File: src/rtl/memory_writeback.sv
// Memory/writeback stage: ALU results retire 1 cycle after accept; loads 2 cycles + bus wait, stores 1 cycle + bus wait.
// in_ready is high only in IDLE, so any memory op stalls upstream until the bus acks and writeback completes.
module memory_writeback #(
  parameter int DATA_W = 32,
  parameter int REG_W  = 5
) (
  input  logic              clk,
  input  logic              rst,
  input  logic              in_valid,
  output logic              in_ready,
  input  logic [6:0]        opcode,
  input  logic [2:0]        func3,
  input  logic              wb_reg,
  input  logic [REG_W-1:0]  rd_num,
  input  logic [DATA_W-1:0] rd_data,
  input  logic [DATA_W-1:0] rs2_data,
  output logic              dmem_req,
  output logic              dmem_we,
  output logic [DATA_W-1:0] dmem_addr,
  output logic [3:0]        dmem_be,
  output logic [DATA_W-1:0] dmem_wdata,
  input  logic              dmem_ack,
  input  logic [DATA_W-1:0] dmem_rdata,
  output logic              rf_we,
  output logic [REG_W-1:0]  rf_waddr,
  output logic [DATA_W-1:0] rf_wdata,
  output logic              misalign
);

  localparam logic [6:0] OP_LOAD  = 7'b0000011;
  localparam logic [6:0] OP_STORE = 7'b0100011;

  typedef enum logic [1:0] {IDLE, MEM, WB} state_t;

  state_t            state_q, state_d;
  logic              dmem_req_q, dmem_req_d;
  logic              dmem_we_q, dmem_we_d;
  logic [DATA_W-1:0] dmem_addr_q, dmem_addr_d;
  logic [3:0]        dmem_be_q, dmem_be_d;
  logic [DATA_W-1:0] dmem_wdata_q, dmem_wdata_d;
  logic              rf_we_q, rf_we_d;
  logic [REG_W-1:0]  rf_waddr_q, rf_waddr_d;
  logic [DATA_W-1:0] rf_wdata_q, rf_wdata_d;
  logic              misalign_q, misalign_d;
  logic [REG_W-1:0]  rd_q, rd_d;
  logic [2:0]        f3_q, f3_d;
  logic [1:0]        off_q, off_d;

  logic              is_load, is_store, legal, misaligned;
  logic [1:0]        off_in;
  logic [7:0]        ld_byte;
  logic [15:0]       ld_half;
  logic [DATA_W-1:0] ld_data;

  assign off_in   = rd_data[1:0];
  assign is_load  = (opcode == OP_LOAD);
  assign is_store = (opcode == OP_STORE);
  assign in_ready = (state_q == IDLE);

  always_comb begin
    legal = 1'b0;
    if (is_load) begin
      legal = (func3 == 3'b000) || (func3 == 3'b001) || (func3 == 3'b010) ||
              (func3 == 3'b100) || (func3 == 3'b101);
    end else if (is_store) begin
      legal = (func3 == 3'b000) || (func3 == 3'b001) || (func3 == 3'b010);
    end
    misaligned = ((func3[1:0] == 2'b01) && off_in[0]) ||
                 ((func3 == 3'b010) && (off_in != 2'b00));
  end

  // Load data is formatted on the ack cycle so WB only has to present it.
  always_comb begin
    ld_byte = dmem_rdata[{off_q, 3'b000} +: 8];
    ld_half = dmem_rdata[{off_q[1], 4'b0000} +: 16];
    case (f3_q)
      3'b000:  ld_data = {{(DATA_W-8){ld_byte[7]}}, ld_byte};
      3'b001:  ld_data = {{(DATA_W-16){ld_half[15]}}, ld_half};
      3'b100:  ld_data = {{(DATA_W-8){1'b0}}, ld_byte};
      3'b101:  ld_data = {{(DATA_W-16){1'b0}}, ld_half};
      default: ld_data = dmem_rdata;
    endcase
  end

  always_comb begin
    state_d      = state_q;
    dmem_req_d   = dmem_req_q;
    dmem_we_d    = dmem_we_q;
    dmem_addr_d  = dmem_addr_q;
    dmem_be_d    = dmem_be_q;
    dmem_wdata_d = dmem_wdata_q;
    rf_we_d      = 1'b0;
    rf_waddr_d   = rf_waddr_q;
    rf_wdata_d   = rf_wdata_q;
    misalign_d   = 1'b0;
    rd_d         = rd_q;
    f3_d         = f3_q;
    off_d        = off_q;

    case (state_q)
      IDLE: begin
        if (in_valid) begin
          if (!is_load && !is_store) begin
            rf_we_d    = wb_reg && (rd_num != '0);
            rf_waddr_d = rd_num;
            rf_wdata_d = rd_data;
          end else if (!legal || misaligned) begin
            misalign_d = 1'b1;
          end else begin
            rd_d         = rd_num;
            f3_d         = func3;
            off_d        = off_in;
            dmem_req_d   = 1'b1;
            dmem_we_d    = is_store;
            dmem_addr_d  = {rd_data[DATA_W-1:2], 2'b00};
            case (func3[1:0])
              2'b00: begin
                dmem_be_d    = 4'b0001 << off_in;
                dmem_wdata_d = {(DATA_W/8){rs2_data[7:0]}};
              end
              2'b01: begin
                dmem_be_d    = 4'b0011 << off_in;
                dmem_wdata_d = {(DATA_W/16){rs2_data[15:0]}};
              end
              default: begin
                dmem_be_d    = 4'b1111;
                dmem_wdata_d = rs2_data;
              end
            endcase
            state_d = MEM;
          end
        end
      end
      MEM: begin
        if (dmem_ack) begin
          dmem_req_d = 1'b0;
          if (dmem_we_q) begin
            state_d = IDLE;
          end else begin
            rf_we_d    = (rd_q != '0);
            rf_waddr_d = rd_q;
            rf_wdata_d = ld_data;
            state_d    = WB;
          end
        end
      end
      WB:      state_d = IDLE;
      default: state_d = IDLE;
    endcase
  end

  always_ff @(posedge clk) begin
    if (rst) begin
      state_q      <= IDLE;
      dmem_req_q   <= 1'b0;
      dmem_we_q    <= 1'b0;
      dmem_addr_q  <= '0;
      dmem_be_q    <= '0;
      dmem_wdata_q <= '0;
      rf_we_q      <= 1'b0;
      rf_waddr_q   <= '0;
      rf_wdata_q   <= '0;
      misalign_q   <= 1'b0;
      rd_q         <= '0;
      f3_q         <= '0;
      off_q        <= '0;
    end else begin
      state_q      <= state_d;
      dmem_req_q   <= dmem_req_d;
      dmem_we_q    <= dmem_we_d;
      dmem_addr_q  <= dmem_addr_d;
      dmem_be_q    <= dmem_be_d;
      dmem_wdata_q <= dmem_wdata_d;
      rf_we_q      <= rf_we_d;
      rf_waddr_q   <= rf_waddr_d;
      rf_wdata_q   <= rf_wdata_d;
      misalign_q   <= misalign_d;
      rd_q         <= rd_d;
      f3_q         <= f3_d;
      off_q        <= off_d;
    end
  end

  assign dmem_req   = dmem_req_q;
  assign dmem_we    = dmem_we_q;
  assign dmem_addr  = dmem_addr_q;
  assign dmem_be    = dmem_be_q;
  assign dmem_wdata = dmem_wdata_q;
  assign rf_we      = rf_we_q;
  assign rf_waddr   = rf_waddr_q;
  assign rf_wdata   = rf_wdata_q;
  assign misalign   = misalign_q;

endmodule

File: config.mk
export PLATFORM = ihp-sg13g2
export DESIGN_NAME = memory_writeback
export DESIGN_NICKNAME = d
export VERILOG_FILES = /design/src/rtl/memory_writeback.sv
export SDC_FILE = /design/constraint.sdc
export NUM_CORES = 1
export LEC_CHECK = 0
export ABC_AREA = 1
export BUFFER_PORTS_ARGS = -buffer_cell sg13g2_buf_2
export CORE_MARGIN = 22
export CORE_UTILIZATION = 45
export DETAILED_ROUTE_END_ITERATION = 7
export HOLD_SLACK_MARGIN = 0.05
export PLACE_DENSITY = 0.82
export SLEW_MARGIN = 5
export SYNTH_ARGS = -nofsm -noshare
export SYNTH_HDL_FRONTEND = slang
export SYNTH_SLANG_ARGS = --single-unit
File: constraint.sdc
create_clock -name clk -period 2.75 [get_ports clk]
set_input_delay 0.4125 -clock clk [delete_from_list [all_inputs] [get_ports clk]]
set_output_delay 0.4125 -clock clk [all_outputs]
set_load 0.05 [all_outputs]
==> run summary, run 1 <==
Worst Hold Class: primary input to flip-flop
final net count: 1334
RSZ-0062 raised after global routing: no
buffer levels on the longest clock path: 3
clock insertion delay at the later pin of the skew report: 0.37 ns
final-report max-slew violation count: 0
growth of design area from synthesis to finish: 36.44%
clk sink count: 119
Via density: 5.430
DRT Metal2 WL: 15720 µm
post-cts hold buffer count: 0
count of inserted tapcells: 0
worst r2r path cells: 10
CP Data Arrival Time: 2.04 ns
endpoints failing hold: 0
Yosys warnings: 1
fraction of the yosys area taken by sequential cells: 48.99%
crit path time final: 1.805 ns
number of DRC violations after detailed-routing iteration 0: 349
ratio of total power to cell area: 317.9 nW/µm²
final core occ: 63.03%
final WL: 32010 µm
hold endpoint: dmem_wdata[4]
R2R Setup Slk: 1.10 ns
clock tree skew after final layout: 0.008010 ns
GRT Overall Usage: 9.902%
DIE WIDTH: 206.6 µm
violated checks: fanout limit
Leakage: 0.7033 µW
DRT antenna net count: 0
Max Cap Viol: 0
capturing point of the worst reg2reg path: dmem_addr[11]
path type of the worst setup path: primary input to flip-flop
standard cell core area: 25760 µm²
PostCTS Resize Cnt: 0
final setup violation count: 0
crit path max fanout: 7
final routed wire length divided by cell count: 26.13 µm
largest net degree at the start of global routing: 17
main area contributors after synthesis: sg13g2_dfrbpq_1 49%, sg13g2_a21oi_1 10%, sg13g2_o21ai_1 9.5%, sg13g2_nand2_1 5.8%, sg13g2_inv_1 3.4%
worst supply voltage drop on vdd: 4.317 mV
Reg-to-Reg Start: state_q[1]
final critical-path share of the clock period: 65.65%
synthesized instance count: 799
setup_tns: 0 ns
area of the die: 42690 µm²
number of buffers added for setup after CTS: 0
Rel. slew slack: 88.00%
required time of the critical path: 2.99 ns
total number of vias: 6652
overall power of the completed layout: 5161 µW
placer congestion estimate: 0.6043
Worst-Margin Slew: 0.3008 ns
Residual DRC: 0
number of different library cells in the post-synthesis netlist: 30
router iterations before antenna repair: 5
total length of routed Metal4 wires: 1223 µm
post-detailed-placement half-perimeter wirelength: 26090 µm
syn_area_per_cell: 14.89 µm²
number of global-route vias before repair: 6643
Synth Register Bits: 119
number of core rows: 42
clock transition at the registers of the reported paths: 0.02 ns
number of max-fanout violations in the final report: 1
share of Yosys cell area claimed by the top area cell type: 48.99%
Post-Synthesis Cell Area: 11900 µm²
Metal3 routed wirelength: 15050 µm
H-tree level count: 5
TritonCTS Buffers: 49
startpoint kind of the worst setup timing path: primary input
antenna violations before repair: 0
ratio of cells with drive above 1 in the final layout: 26.94%
total overflow reported by the global router: 0
CTS tree: built
starting utilization of the core area: 46.20%
boundary pin count: 226
status: finished, violations left
CP endpoint kind: flip-flop
antenna cell count: 0
first-pass GRT wire length: 47010 µm
clock root cell: sg13g2_buf_8
cell taking the most area after synthesis: sg13g2_dfrbpq_1
Max Clk Rate: 553.9 MHz
source of the worst hold timing path: rs2_data[4]
die height: 206.6 µm
quantity of I/O buffers inserted on ports: 223
Hold Path Stages: 3
-- per-layer routing --
metal	share of wire [%]	vias up	track usage (%)
Metal1	-	3487	-
Metal2	49	2963	24.05
Metal3	47	200	16.21
Metal4	3.8	2	0.2192
Metal5	0.056	-	0
-- worst max path at each step --
stage	slack [ns]	start	to
2_1_floorplan	1.46	opcode[2]	dmem_wdata[16]
3_3_place_gp	0.76	func3[1]	dmem_addr[16]
3_5_place_dp	0.66	func3[1]	dmem_addr[11]
4_1_cts	1.0	func3[1]	dmem_addr[11]
5_1_grt	0.83	func3[1]	dmem_addr[11]
6_report	0.94	func3[1]	dmem_addr[11]
-- Yosys cell counts (all sizes together) --
cell    instances
a21oi         150
o21ai         124
nand2         120
dfrbpq        119
inv            81
buf            61
nor2           52
nand3          21
nand2b         18
nor3           14
nor2b          10
a22oi           9
a221oi          8
a21o            4
and2            2
nand4           2
nor4            2
tiehi           1
tielo           1
-- stage by stage --
step | setup WS, ns | instance area [µm²] | instances | hold WS (ns)
3_5_place_dp | 0.6564 | 14680 | 1167 | 0.2794
4_1_cts | 0.9967 | 16240 | 1225 | 0.2062
2_1_floorplan | 1.459 | 12760 | 918 | 0.2829
3_3_place_gp | 0.7630 | 14680 | 1167 | 0.2747
6_report | 0.9447 | 16240 | 1225 | 0.2252
5_1_grt | 0.8333 | 16240 | 1225 | 0.1953
-- power by group --
group / switching, µW / internal (µW) / total, µW
logic: 231 / 113 / 344
registers: 14.0 / 2390 / 2410
clock network: 680 / 1730 / 2410
-- cell type report --
class,count,area [µm²]
Timing Repair Buffer,310,2656
Tie cell,121,878.2
Multi-Input combinational cell,536,4852
Inverter,81,466.3
Clock buffer,49,1504
Fill cell,1352,9522
Clock inverter,9,48.99
Sequential cell,119,5830
-- cells in the final DEF (no fill, tap or decap), drive strengths merged --
master | synthesis | routed
tiehi | 1 | 119
nand2b | 18 | 18
and2 | 2 | 2
a22oi | 9 | 9
nor2b | 10 | 10
nor3 | 14 | 14
nor2 | 52 | 52
tielo | 1 | 2
nand2 | 120 | 120
nand4 | 2 | 2
o21ai | 124 | 124
nor4 | 2 | 2
a221oi | 8 | 8
a21o | 4 | 4
inv | 81 | 90
nand3 | 21 | 21
a21oi | 150 | 150
dfrbpq | 119 | 119
buf | 61 | 359
-- sequential cells by signal, indices dropped and copies added (netlist names) --
name and count:
rf_we 1, rd_q 5, off_q 2, state_q 2, dmem_addr 30, dmem_be 4
rf_wdata 32, misalign 1, rf_waddr 5, f3_q 3, dmem_wdata 32, dmem_we 1
dmem_req 1
-- cells by family after synthesis --
| family | count (synthesis) | share of synthesized area [%] |
|---|---|---|
| buf+inv | 142 | 10.11 |
| other cells | 2 | 0.1220 |
| simple gates | 241 | 16.79 |
| compound gates | 295 | 23.98 |
| flops | 119 | 48.99 |
-- worst max-delay path, cell delays in order --
cell and delay (ns):
sg13g2_buf_2 0.07, sg13g2_buf_1 0.14, sg13g2_inv_2 0.08, sg13g2_nand2_1 0.10
sg13g2_nor2_1 0.11, sg13g2_a21oi_1 0.06, sg13g2_nand2_2 0.06, sg13g2_inv_2 0.03
sg13g2_nand2_2 0.09, sg13g2_buf_1 0.21, sg13g2_buf_1 0.18, sg13g2_buf_1 0.15
sg13g2_buf_1 0.17, sg13g2_o21ai_1 0.09, sg13g2_a21oi_1 0.08
(Power assumes the default switching activity.)
==> run 2, diff against run 1 <==
--- a/config.mk
+++ b/config.mk
@@ -11,7 +11,7 @@
 export CORE_UTILIZATION = 45
 export DETAILED_ROUTE_END_ITERATION = 7
 export HOLD_SLACK_MARGIN = 0.05
-export PLACE_DENSITY = 0.82
+export PLACE_DENSITY = 0.85
 export SLEW_MARGIN = 5
 export SYNTH_ARGS = -nofsm -noshare
 export SYNTH_HDL_FRONTEND = slang
==> constraint.sdc (replaced) <==
create_clock -name clk -period 1.65 [get_ports clk]
set_input_delay 0.2475 -clock clk [delete_from_list [all_inputs] [get_ports clk]]
set_output_delay 0.2475 -clock clk [all_outputs]
set_load 0.05 [all_outputs]
==> run summary, run 2 (synthesized netlist as in run 1, its figures left out) <==
status: finished, violations left
violated checks: fanout limit
growth of design area from synthesis to finish: 39.01%
router iterations before antenna repair: 4 (-1)
RSZ-0062 raised after global routing: no
CP endpoint kind: flip-flop
CTS tree: built
placed cells: 1185 (+1.5%)
DRT Metal2 WL: 16150 µm (+2.7%)
largest incremental delay on the critical path: 0.28 ns (+0.07 ns)
area of the die: 42690 µm² (unchanged)
startpoint kind of the worst setup timing path: flip-flop
final core occ: 64.22% (+1.2 points)
Worst Hold Class: primary input to flip-flop
clk sink count: 119 (unchanged)
endpoints failing hold: 0 (unchanged)
Via density: 5.448 (+0.32%)
total length of routed Metal4 wires: 1207 µm (-1.3%)
final setup violation count: 0 (unchanged)
Leakage: 0.6819 µW (-3.0%)
final net count: 1355 (+1.6%)
clock transition at the registers of the reported paths: 0.02 ns (about the same)
total overflow reported by the global router: 0 (unchanged)
ratio of cells with drive above 1 in the final layout: 27.85% (+0.91 points)
Slowest-stage cell, CP: sg13g2_nand3_1
filler instances: 1374 (+1.6%)
crit path max fanout: 8 (+1)
final WL: 32650 µm (+2.0%)
cells along the critical path: nor2_2, a22oi_1, nand3_1, inv_2, buf_4, buf_1, o21ai_1, a21oi_1
Max Clk Rate: 680.6 MHz
clock root cell: sg13g2_buf_8
count of placed standard cells in the final layout, fillers left out: 1246 (+1.7%)
final-report max-slew violation count: 0 (unchanged)
number of core rows: 42 (unchanged)
Residual DRC: 0 (unchanged)
final routed wire length divided by cell count: 26.21 µm (+0.30%)
Bufs and invs on worst path: 3 (-5)
number of global-route vias before repair: 6795 (+2.3%)
family with the most delay on the worst path: simple AND/OR/NAND/NOR gates
required time of the critical path: 1.88 ns (-1.11 ns)
clock tree skew after final layout: 0.005667 ns (-0.002343 ns)
standard cell core area: 25760 µm² (unchanged)
CP Data Arrival Time: 1.70 ns (-0.34 ns)
antenna cell count: 0 (unchanged)
first-pass GRT wire length: 48150 µm (+2.4%)
setup_tns: 0 ns (unchanged)
overall power of the completed layout: 8640 µW (+67%)
DIE WIDTH: 206.6 µm (unchanged)
count of inserted tapcells: 0 (unchanged)
TritonCTS Buffers: 49 (unchanged)
PostCTS Resize Cnt: 0 (unchanged)
number of max-fanout violations in the final report: 1 (unchanged)
buffer levels on the longest clock path: 3 (unchanged)
commonest cells after routing, fill and taps aside: 232 x sg13g2_buf_2, 131 x sg13g2_a21oi_1, 124 x sg13g2_o21ai_1, 119 x sg13g2_dfrbpq_1, 119 x sg13g2_tiehi
area taken by flip-flops and latches: 5830 µm² (unchanged)
Rel. slew slack: 88.79% (+0.79 points)
largest net degree at the start of global routing: 17 (unchanged)
H-tree level count: 5 (unchanged)
GRT Overall Usage: 10.07% (+0.17 points)
die height: 206.6 µm (unchanged)
post-detailed-placement half-perimeter wirelength: 26230 µm (+0.54%)
starting utilization of the core area: 46.20% (unchanged)
number of buffers added for setup after CTS: 0 (unchanged)
most common cell after layout, fill and taps aside: sg13g2_buf_2
worst supply voltage drop on vdd: 8.977 mV (+110%)
path type of the worst setup path: flip-flop to flip-flop
antenna violations before repair: 0 (unchanged)
Metal3 routed wirelength: 15300 µm (+1.6%)
DRT antenna net count: 0 (unchanged)
ratio of total power to cell area: 522.3 nW/µm² (+64%)
placer congestion estimate: 0.6075 (+0.53%)
quantity of I/O buffers inserted on ports: 223 (unchanged)
Worst-Margin Slew: 0.2810 ns (-0.01981 ns)
number of DRC violations after detailed-routing iteration 0: 421 (+21%)
final critical-path share of the clock period: 89.04%
total number of vias: 6788 (+2.0%)
Max Cap Viol: 0 (unchanged)
boundary pin count: 226 (unchanged)
clock insertion delay at the later pin of the skew report: 0.37 ns (about the same)
footprint of the multi-input gates: 4852 µm² (unchanged)
crit path time final: 1.469 ns
## run 2: cell count changes in the layout (fill, tap and decap cells not counted), sizes merged
cell	previous run	this run
dlygate4sd3	0	3
buf	359	377
## run 2: path summary, 6_finish.rpt
check,from,to,slack (ns),cells after the start
setup / recovery,state_q[1],rf_wdata[24],0.18,8
hold / removal,opcode[5],dmem_we,0.06,3
hold reg to reg,dmem_addr[24],dmem_addr[24],0.28,2
setup reg to reg,state_q[1],rf_wdata[24],0.18,8
## run 2: where the power goes
part / switching, µW / total (µW) / internal (µW)
Clock: 1150 / 4040 / 2880
Combinational: 390 / 590 / 200
Sequential: 23.4 / 4010 / 3990
## run 2: stage by stage
stage	hold WS (ns)	area (µm²)	worst slack [ns]
final	0.06195	16540	0.1808
after global routing	0.05330	16540	0.05862
after CTS	0.05014	16520	0.2016
after detailed placement	0.2776	14940	0.1034
after global placement	0.2756	14940	0.1560
after floorplan	0.2829	12760	0.4980
## run 2: final cells by class
class,count,share of cell area (%)
multi-input cells,536,29.33
inverters,81,2.819
flip-flops and latches,119,35.25
clock inverters,9,0.2962
tie cells,121,5.309
clock buffers,49,9.094
repair buffers,331,17.90
## run 2: layer usage
| layer | global-route usage, % | part of all wire, % |
|---|---|---|
| Metal5 | 0 | 0 |
| Metal4 | 0.03132 | 3.7 |
| Metal3 | 16.66 | 47 |
| Metal2 | 24.44 | 49 |
## run 2: timing repair
action / in CTS / in global routing
endpoints found under the hold margin: 2 / 1
hold buffers: 2 / 1
setup endpoints to repair: 0 / 0
## run 2: worst min-delay path, cell delays in order
cell            delay, ns
sg13g2_buf_2         0.06
sg13g2_inv_1         0.03
sg13g2_a21oi_1       0.05
